File: src/rtl/spi_mem_if.sv
// Request/response bundle between the CPU fetch/load-store sequencer and spi_mem_master.
interface spi_mem_if #(
  parameter int unsigned NUM_CS     = 2,
  parameter int unsigned ADDR_BITS  = 24,
  parameter int unsigned DATA_BYTES = 4
) ();
  localparam int unsigned CS_W = (NUM_CS > 1) ? $clog2(NUM_CS) : 1;

  logic                    start;
  logic                    is_write;
  logic [CS_W-1:0]         cs_sel;
  logic [ADDR_BITS-1:0]    addr;
  logic [2:0]              num_bytes;
  logic [8*DATA_BYTES-1:0] wdata;
  logic [8*DATA_BYTES-1:0] rdata;
  logic                    done;
  logic                    err;
  logic                    busy;

  modport master (
    output start, is_write, cs_sel, addr, num_bytes, wdata,
    input  rdata, done, err, busy
  );

  modport slave (
    input  start, is_write, cs_sel, addr, num_bytes, wdata,
    output rdata, done, err, busy
  );
endinterface

File: src/rtl/spi_mem_master.sv
// SPI mode-0 master for serial SRAM/flash: cmd, address, optional dummy byte, then data.
// Define SPI_FAST_READ_EN to issue 0x0B reads with 8 dummy SCLKs before the data phase.
module spi_mem_master #(
  parameter int unsigned NUM_CS     = 2,
  parameter int unsigned ADDR_BITS  = 24,
  parameter int unsigned DATA_BYTES = 4,
  parameter int unsigned CLK_DIV    = 1
) (
  input  logic              clk,
  input  logic              rst_n,
  spi_mem_if.slave          bus,
  output logic              sclk,
  output logic              mosi,
  input  logic              miso,
  output logic [NUM_CS-1:0] cs_n
);
  localparam int unsigned CS_W  = (NUM_CS > 1) ? $clog2(NUM_CS) : 1;
  localparam int unsigned DIV_W = (CLK_DIV > 1) ? $clog2(CLK_DIV) : 1;
`ifdef SPI_FAST_READ_EN
  localparam logic [7:0] RdCmd = 8'h0B;
`else
  localparam logic [7:0] RdCmd = 8'h03;
`endif

  typedef enum logic [2:0] {
    StIdle, StLatch, StCmd, StAddr,
`ifdef SPI_FAST_READ_EN
    StDummy,
`endif
    StData, StFinish, StDone
  } state_e;

  state_e                  state_q;
  logic                    wr_q;
  logic [CS_W-1:0]         cs_q;
  logic [ADDR_BITS-1:0]    addr_q;
  logic [ADDR_BITS-1:0]    sr_q;
  logic [8*DATA_BYTES-1:0] wdata_q;
  logic [8*DATA_BYTES-1:0] rdata_q;
  logic [2:0]              nb_q;
  logic [2:0]              byte_q;
  logic [4:0]              bit_q;
  logic [DIV_W-1:0]        div_q;
  logic [6:0]              rx_q;
  logic                    done_q, err_q, busy_q, sclk_q, mosi_q;
  logic [NUM_CS-1:0]       cs_n_q;

  logic       cs_bad, half_end, last_bit;
  logic [7:0] cmd, nxt_byte;

  assign cs_bad   = ({1'b0, cs_q} >= (CS_W+1)'(NUM_CS));
  assign half_end = (div_q == DIV_W'(CLK_DIV - 1));
  assign cmd      = wr_q ? 8'h02 : RdCmd;

  // Remaining 7 bits of a byte, MSB-aligned in the shift register (bit 7 is already on mosi).
  function automatic logic [ADDR_BITS-1:0] rest8(input logic [7:0] b);
    return ADDR_BITS'({b[6:0], 1'b0}) << (ADDR_BITS - 8);
  endfunction

  always_comb begin
    last_bit = 1'b0;
    case (state_q)
      StCmd:   last_bit = (bit_q == 5'd7);
      StAddr:  last_bit = (bit_q == 5'(ADDR_BITS - 1));
`ifdef SPI_FAST_READ_EN
      StDummy: last_bit = (bit_q == 5'd7);
`endif
      StData:  last_bit = (bit_q == 5'd7);
      default: last_bit = 1'b0;
    endcase
  end

  always_comb begin
    nxt_byte = 8'h00;
    for (int k = 0; k < int'(DATA_BYTES); k++) begin
      if (byte_q + 3'd1 == 3'(k)) nxt_byte = wdata_q[8*k +: 8];
    end
  end

  always_ff @(posedge clk or negedge rst_n) begin
    if (!rst_n) begin
      state_q <= StIdle;
      wr_q    <= 1'b0;
      cs_q    <= '0;
      addr_q  <= '0;
      sr_q    <= '0;
      wdata_q <= '0;
      rdata_q <= '0;
      nb_q    <= '0;
      byte_q  <= '0;
      bit_q   <= '0;
      div_q   <= '0;
      rx_q    <= '0;
      done_q  <= 1'b0;
      err_q   <= 1'b0;
      busy_q  <= 1'b0;
      sclk_q  <= 1'b0;
      mosi_q  <= 1'b0;
      cs_n_q  <= '1;
    end else begin
      case (state_q)
        StIdle: if (bus.start) begin
          wr_q    <= bus.is_write;
          cs_q    <= bus.cs_sel;
          addr_q  <= bus.addr;
          wdata_q <= bus.wdata;
          nb_q    <= (bus.num_bytes > 3'(DATA_BYTES)) ? 3'(DATA_BYTES) : bus.num_bytes;
          rdata_q <= '0;
          busy_q  <= 1'b1;
          state_q <= StLatch;
        end
        StLatch: begin
          div_q  <= '0;
          bit_q  <= '0;
          byte_q <= '0;
          if (cs_bad || nb_q == 3'd0) begin
            err_q   <= cs_bad;
            done_q  <= 1'b1;
            busy_q  <= 1'b0;
            state_q <= StDone;
          end else begin
            cs_n_q  <= ~(NUM_CS'(1) << cs_q);
            mosi_q  <= cmd[7];
            sr_q    <= rest8(cmd);
            state_q <= StCmd;
          end
        end
        StCmd, StAddr,
`ifdef SPI_FAST_READ_EN
        StDummy,
`endif
        StData: begin
          if (!half_end) begin
            div_q <= div_q + DIV_W'(1);
          end else begin
            div_q  <= '0;
            sclk_q <= ~sclk_q;
            if (!sclk_q) begin
              rx_q <= {rx_q[5:0], miso};
              if (state_q == StData && !wr_q && bit_q == 5'd7) begin
                for (int k = 0; k < int'(DATA_BYTES); k++) begin
                  if (byte_q == 3'(k)) rdata_q[8*k +: 8] <= {rx_q, miso};
                end
              end
            end else if (!last_bit) begin
              bit_q  <= bit_q + 5'd1;
              mosi_q <= sr_q[ADDR_BITS-1];
              sr_q   <= sr_q << 1;
            end else begin
              bit_q <= '0;
              case (state_q)
                StCmd: begin
                  mosi_q  <= addr_q[ADDR_BITS-1];
                  sr_q    <= addr_q << 1;
                  state_q <= StAddr;
                end
`ifdef SPI_FAST_READ_EN
                StAddr: begin
                  mosi_q  <= wr_q & wdata_q[7];
                  sr_q    <= wr_q ? rest8(wdata_q[7:0]) : '0;
                  state_q <= wr_q ? StData : StDummy;
                end
                StDummy: begin
                  mosi_q  <= 1'b0;
                  sr_q    <= '0;
                  state_q <= StData;
                end
`else
                StAddr: begin
                  mosi_q  <= wr_q & wdata_q[7];
                  sr_q    <= wr_q ? rest8(wdata_q[7:0]) : '0;
                  state_q <= StData;
                end
`endif
                default: begin
                  if (byte_q == nb_q - 3'd1) begin
                    mosi_q  <= 1'b0;
                    state_q <= StFinish;
                  end else begin
                    byte_q <= byte_q + 3'd1;
                    mosi_q <= wr_q & nxt_byte[7];
                    sr_q   <= wr_q ? rest8(nxt_byte) : '0;
                  end
                end
              endcase
            end
          end
        end
        StFinish: begin
          cs_n_q  <= '1;
          done_q  <= 1'b1;
          busy_q  <= 1'b0;
          state_q <= StDone;
        end
        StDone: if (!bus.start) begin
          done_q  <= 1'b0;
          err_q   <= 1'b0;
          state_q <= StIdle;
        end
        default: state_q <= StIdle;
      endcase
    end
  end

  assign bus.rdata = rdata_q;
  assign bus.done  = done_q;
  assign bus.err   = err_q;
  assign bus.busy  = busy_q;
  assign sclk      = sclk_q;
  assign mosi      = mosi_q;
  assign cs_n      = cs_n_q;
endmodule

File: src/flat_wrapper.sv
// flat-port wrapper written by rule: the top's interface ports become plain ports
module spi_mem_master_flat 
#(
  parameter int unsigned NUM_CS     = 2,
  parameter int unsigned ADDR_BITS  = 24,
  parameter int unsigned DATA_BYTES = 4,
  parameter int unsigned CLK_DIV    = 1
)
  (clk, rst_n, sclk, mosi, miso, cs_n, bus_start, bus_is_write, bus_cs_sel, bus_addr, bus_num_bytes, bus_wdata, bus_rdata, bus_done, bus_err, bus_busy);
  spi_mem_if #(.NUM_CS(NUM_CS), .ADDR_BITS(ADDR_BITS), .DATA_BYTES(DATA_BYTES)) bus_i ();
  input  logic clk;
  input  logic rst_n;
  output logic sclk;
  output logic mosi;
  input  logic miso;
  output logic [NUM_CS-1:0] cs_n;
  input wire logic [$bits(bus_i.start)-1:0] bus_start;
  input wire logic [$bits(bus_i.is_write)-1:0] bus_is_write;
  input wire logic [$bits(bus_i.cs_sel)-1:0] bus_cs_sel;
  input wire logic [$bits(bus_i.addr)-1:0] bus_addr;
  input wire logic [$bits(bus_i.num_bytes)-1:0] bus_num_bytes;
  input wire logic [$bits(bus_i.wdata)-1:0] bus_wdata;
  output wire logic [$bits(bus_i.rdata)-1:0] bus_rdata;
  output wire logic [$bits(bus_i.done)-1:0] bus_done;
  output wire logic [$bits(bus_i.err)-1:0] bus_err;
  output wire logic [$bits(bus_i.busy)-1:0] bus_busy;
  assign bus_i.start = bus_start;
  assign bus_i.is_write = bus_is_write;
  assign bus_i.cs_sel = bus_cs_sel;
  assign bus_i.addr = bus_addr;
  assign bus_i.num_bytes = bus_num_bytes;
  assign bus_i.wdata = bus_wdata;
  assign bus_rdata = bus_i.rdata;
  assign bus_done = bus_i.done;
  assign bus_err = bus_i.err;
  assign bus_busy = bus_i.busy;
  spi_mem_master #(.NUM_CS(NUM_CS), .ADDR_BITS(ADDR_BITS), .DATA_BYTES(DATA_BYTES), .CLK_DIV(CLK_DIV)) u_core (.clk(clk), .rst_n(rst_n), .bus(bus_i), .sclk(sclk), .mosi(mosi), .miso(miso), .cs_n(cs_n));
endmodule
File: config.mk
export PLATFORM = ihp-sg13g2
export DESIGN_NAME = spi_mem_master_flat
export DESIGN_NICKNAME = d
export VERILOG_FILES = /design/src/rtl/spi_mem_if.sv /design/src/rtl/spi_mem_master.sv /design/src/flat_wrapper.sv
export SDC_FILE = /design/constraint.sdc
export NUM_CORES = 1
export LEC_CHECK = 0
export ABC_CLOCK_PERIOD_IN_PS = 1600
export BUFFER_PORTS_ARGS = -buffer_cell sg13g2_buf_2
export CORE_ASPECT_RATIO = 1.75
export CORE_MARGIN = 24
export CORE_UTILIZATION = 55
export CTS_CLUSTER_DIAMETER = 150
export CTS_CLUSTER_SIZE = 7
export DETAILED_ROUTE_END_ITERATION = 6
export GPL_TIMING_DRIVEN = 0
export PLACE_DENSITY = 0.8
export SLEW_MARGIN = 20
export SYNTH_ARGS = -nofsm -noshare
export SYNTH_HDL_FRONTEND = slang
export SYNTH_SLANG_ARGS = --single-unit
export TNS_END_PERCENT = 1
File: constraint.sdc
create_clock -name clk -period 1.6 [get_ports clk]
set_input_delay 0.24 -clock clk [delete_from_list [all_inputs] [get_ports clk]]
set_output_delay 0.24 -clock clk [all_outputs]
set_load 0.01 [all_outputs]
; ---- Word level (Yosys, flattened, before mapping)
; Cells that the tools add are included.
[classes]
add_sub_neg = 4
multipliers = 0
div_mod_pow = 0
magnitude_cmp = 1
n_eq_ne = 32
n_shift = 1
muxes = 62
bitwise = 5
reduce_logical = 32
[ops]
columns = operator, count
row1 = 24-bit 2-to-1 mux, 7
row2 = 32-bit 2-to-1 mux, 4
row3 = 24-bit one-hot mux with 2 select lines, 2
row4 = 8-bit 2-to-1 mux, 8
row5 = 32-bit one-hot mux with 2 select lines, 1
row6 = 3-bit 2-to-1 mux, 13
row7 = 6-bit AND reduction, 6
row8 = "3-bit by 2-bit equality test with 1-bit output, second input constant", 6
row9 = "2-bit by 1-bit != test with 1-bit output, second input constant", 8
row10 = 5-bit 2-to-1 mux, 3
row11 = 3-bit one-hot mux with 5 select lines, 1
row12 = 3-bit AND reduction, 5
row13 = "2-bit != test, second input constant", 7
row14 = 3-bit logical NOT, 4
row15 = 3-bit one-hot mux with 2 select lines, 2
row16 = 1-bit 2-to-1 mux, 11
row17 = 1-bit one-hot mux with 2 select lines, 5
row18 = 5-bit one-hot mux with 2 select lines, 1
row19 = "3-bit by 1-bit equality test with 1-bit output, second input constant", 3
row20 = "3-bit equality test, second input constant", 3
row21 = 2-bit nonzero test, 4
row22 = 1-bit one-hot mux with 3 select lines, 2
row23 = 2-bit AND reduction, 3
row24 = 3-bit nonzero test, 2
row25 = 22 further kinds, 26
[totals]
reg_bits = 143
latch_bits = 0
ram_bits = 0
rom_bits = 0
elab_cells = 158
n_memories = 0

; ---- Logic depth before layout (Yosys ltp)
[logic_depth]
depth_word = 13
ltp_mapped = 10

; ---- Worst setup path after synthesis
; OpenSTA, ideal clock, no wires.
[synth_path]
kind = reg-to-reg
start = register u_core.bit_q[0]
end = register u_core.rdata_q[0] (netlist: u_core.bus.rdata[0])
setup_time_ps = 122
t_arrival_ps = 1231
path_slack_ps = 247
stages_incl_launch_ff = 9
synth_period_minus_slack_ps = 1353
cell_sequence = dfrbpq_1 and2_2 buf_8 nand3_1 or3_1 o21ai_1 and2_1 buf_8 mux2_1
[synth_via]
elab_chain_len = 4
[synth_lines]
columns = item, line_no
row1 = start: declaration, spi_mem_master.sv:42  ; logic [4:0] bit_q;
row2 = start signal: assignment, spi_mem_master.sv:146  ; bit_q <= bit_q + 5'd1;
row3 = 5-bit by 3-bit equality test with 1-bit output, spi_mem_master.sv:140  ; if (state_q == StData && !wr_q && bit_q == 5'd7) begin
row4 = 1-bit logical AND, spi_mem_master.sv:140
row5 = 2-bit by 1-bit != test with 1-bit output (no line), n/a
row6 = 6-bit AND reduction (no line), n/a
row7 = end signal: indexed assignment, spi_mem_master.sv:142  ; if (byte_q == 3'(k)) rdata_q[8*k +: 8] <= {rx_q, miso};
row8 = end: declaration, spi_mem_master.sv:39  ; logic [8*DATA_BYTES-1:0] rdata_q;
; Every way passes these cells.
; A chain may end at the register's enable or synchronous reset.

; ---- Worst setup path in the final report
[layout_path]
start = register u_core.byte_q[1]
end = register u_core.sr_q[5]
[layout_via]
elab_chain_len = 3
[layout_lines]
columns = item, line_no
row1 = start: declaration, spi_mem_master.sv:41  ; logic [2:0] byte_q;
row2 = start signal: assignment, spi_mem_master.sv:180  ; byte_q <= byte_q + 3'd1;
row3 = 3-bit equality test, spi_mem_master.sv:176  ; if (byte_q == nb_q - 3'd1) begin
row4 = 5-bit != test (no line), n/a
row5 = 5-bit AND reduction (no line), n/a
row6 = end signal: assignment, spi_mem_master.sv:154  ; sr_q <= addr_q << 1;
row7 = end signal: assignment, spi_mem_master.sv:171  ; sr_q <= wr_q ? rest8(wdata_q[7:0]) : '0;
row8 = end signal: assignment, spi_mem_master.sv:182  ; sr_q <= wr_q ? rest8(nxt_byte) : '0;
row9 = end: declaration, spi_mem_master.sv:37  ; logic [ADDR_BITS-1:0] sr_q;
; Every way passes these cells.

==> summary.txt <==
Synthesis
  • Xor/xnor share of the synthesized area: 0.004927
  • Synth top area share: 0.5820
  • Cells after Synth: 568
  • Yosys cell types: 36
  • Synthesized Nets: 633
  • Compound-cell area share of the yosys netlist: 0.1029
  • Register area share after synthesis: 0.5820
  • Most frequent cell after synthesis: dfrbpq_1
  • Simple-gate share of the synthesized area: 0.1056
  • YS warnings: 1
  • Most used DFF post-synth: dfrbpq_1
  • Largest cells by area after synthesis: dfrbpq_1 58%, mux2_1 16%, o21ai_1 4.6%
  • Synth Area per Inst: 20.75 µm²
  • Commonest cells post-synth: 140 x dfrbpq_1, 105 x mux2_1, 60 x o21ai_1, 32 x nand2_1, 31 x a22oi_1
  • Main combinational cell family by area after synthesis: multiplexers
  • Yosys top cell by area: dfrbpq_1
  • Seq cells post-synth: 140
  • Post-synthesis mux area share: 0.1634
  • Post-Syn Area: 11780 µm²

Timing
  • Fin crit period: 1.512 ns
  • Max-fanout violation count: 1
  • Final hold vios: 0
  • Final period utilization: 0.9452
  • Setup Total Neg Slack: 0 ns
  • Max transition margin: 0.8775
  • Final hold slack: 0.05453 ns
  • Slew Limit Fails: 0
  • RSZ-0062 raised after global routing: yes
  • Setup Skew: 0.005478 ns
  • Maximum clock frequency: 0.6613 GHz
  • Setup-failing EPs final: 0
  • Worst-Margin Slew: 0.3071 ns
  • Final worst setup slack: 0.08773 ns

Worst setup path
  • Crit path capture type: flop
  • Crit Path Category: flop to flop
  • Buf/Inv on CP: 6
  • Startpoint Class: flop
  • CP Max Fanout: 8
  • Slowest-stage cell, CP: dfrbpq_1
  • Cell mode on critical path: buf_2
  • CP arrival: 1.75 ns
  • Critical path, cell by cell: buf_2 -> buf_2 -> nand2b_1 -> nor3_1 -> a221oi_1 -> buf_2 -> o21ai_1 -> buf_2 -> buf_1 -> buf_2 -> nand2_1 -> o21ai_1
  • Crit path largest cell delay: 0.18 ns
  • Worst Path Required: 1.84 ns
  • Crit path max-delay family: buffers and inverters

GRT
  • Initial antenna violation count: 0
  • First-pass GRT wire length: 38190 µm
  • Largest net degree at the start of global routing: 17
  • Number of global-route vias before repair: 5249
  • Gr ovfl total: 0
  • Gr usage total: 0.08832

Outcome
  • Failing checks: fanout limit
  • Status: finished with violations

Worst hold path
  • HP Class: input port to flop

Floorplanning
  • Tap Count: 0
  • Io pins: 104
  • Die H: 241.6 µm
  • Die Area: 38340 µm²
  • Initial core utilization: 0.5648
  • Row cnt: 50
  • Area of the core: 20870 µm²
  • Die Width: 158.7 µm

CTS
  • TritonCTS Buffers: 49
  • Later-pin clock latency in the skew report: 0.36 ns
  • # clock sinks: 140
  • Clock buffer depth: 3
  • Clock transition at path regs: 0.03 ns
  • CTS tree: done
  • H-tree lvl count: 5
  • Clock root buffer: buf_8

Cells and area
  • Fin nets: 843
  • Layout area overhead: 25.56%
  • Proportion of layout cells with a drive suffix above 1: 0.2602
  • Inserted Diodes: 0
  • Non-filler instance count after layout: 788
  • Final Instance Area: 14800 µm²
  • Final design utilization: 0.7091

Placed design
  • GPL Wtd Cong: 0.5353
  • Post-DP HPWL: 19130 µm
  • Dpl cell area: 13100 µm²
  • # placed instances: 724
  • I/O Buffers: 102
  • Place WS: -0.2348 ns

Route
  • Via count: 5263
  • Detailed-route DRC error count: 0
  • Pre-antenna DRT Iters: 5
  • Final wirelength: 25250 µm
  • Post-route ant nets: 0
  • Avg WL per Cell: 32.05 µm
  • Routed vias/inst: 6.679
  • Iter 0 DRT Violations: 342

Run
  • Maxcap violations: 0

Pwr
  • Leakage: 506.4 nW
  • Power Total: 15.29 mW
  • PD cells: 1033 nW/µm²
  • Peak supply drop: 8.545 mV
## report_power, final
| group | switching, mW | internal, mW |
|---|---|---|
| Sequential | 0.584 | 6.71 |
| Combinational | 1.82 | 1.93 |
| Clock | 1.26 | 2.98 |
## cells by family after synthesis
| kind of cell | after synthesis |
|---|---|
| other cells | 1 |
| simple gates | 140 |
| compound gates | 120 |
| buf+inv | 57 |
| flops | 140 |
| mux | 106 |
| xor+xnor | 4 |
## cell usage in the layout, fill, tap and decap left out, drive strengths merged, types with 15 or more instances in the layout
cell and n:
nor2 24, nand2 32, mux2 106, nand2b 19
buf 253, nor2b 19, inv 24, o21ai 60
a21oi 15, dfrbpq 140, a22oi 31
## worst register-to-register path: stages (launching register included)
cell,delay [ns]
dfrbpq_1,0.18
buf_2,0.09
buf_2,0.14
nand2b_1,0.09
nor3_1,0.11
a221oi_1,0.06
buf_2,0.12
o21ai_1,0.10
buf_2,0.12
buf_1,0.11
buf_2,0.14
nand2_1,0.09
o21ai_1,0.04
## area by class of cell
cell class | instances | area, µm²
multi-input combinational | 370 | 4458
fill | 888 | 6069
clock buffer | 49 | 1504
clock inverter | 12 | 65.32
sequential | 140 | 6858
tie | 1 | 7.258
inverter | 12 | 65.32
buffer | 45 | 420.9
timing repair buffer | 159 | 1417
## state kept, by name (all words and copies together), names as in the netlist
signal / cells
u_core.bus.rdata: 32
u_core.rx_q: 7
u_core.bus.busy: 1
u_core.sclk: 1
u_core.nb_q: 3
u_core.wdata_q: 32
u_core.sr_q: 23
u_core.mosi: 1
u_core.bit_q: 5
u_core.cs_n: 2
u_core.byte_q: 3
u_core.state_q: 3
u_core.cs_q: 1
u_core.wr_q: 1
u_core.bus.done: 1
u_core.addr_q: 24
## layer usage
| metal | wire length (µm) | GRT usage |
|---|---|---|
| Metal2 | 13870 | 0.2462 |
| Metal3 | 9845 | 0.1190 |
| Metal4 | 1509 | 0.004104 |
| Metal5 | 28 | 0 |
## repair_timing
item / CTS / global route
hold buffers: 0 / 0
resized for setup: 19 / 15
endpoints found under the hold margin: 0 / 0
pin swaps: 1 / 1
setup buffers: 2 / 1
endpoints found under the setup margin: 96 / 102
cloned: 0 / 0
## path summary, 6_finish.rpt
check                                             start                               end  slack [ns]  cells past startpoint
setup / recovery           u_core.byte_q[1]$_DFFE_PN0P_        u_core.sr_q[5]$_DFFE_PN0P_        0.09                     12
hold / removal                         bus_num_bytes[0]        u_core.nb_q[0]$_DFFE_PN0P_        0.05                      3
setup reg to reg           u_core.byte_q[1]$_DFFE_PN0P_        u_core.sr_q[5]$_DFFE_PN0P_        0.09                     12
hold reg to reg              u_core.cs_n[0]$_DFFE_PN1P_        u_core.cs_n[0]$_DFFE_PN1P_        0.29                      2
max in group asynchronous                         rst_n  u_core.bus.rdata[16]$_DFFE_PN0P_        0.63                      5
min in group asynchronous                         rst_n        u_core.sr_q[2]$_DFFE_PN0P_        0.37                      3
Note: power is estimated with default switching activity, not from simulation.
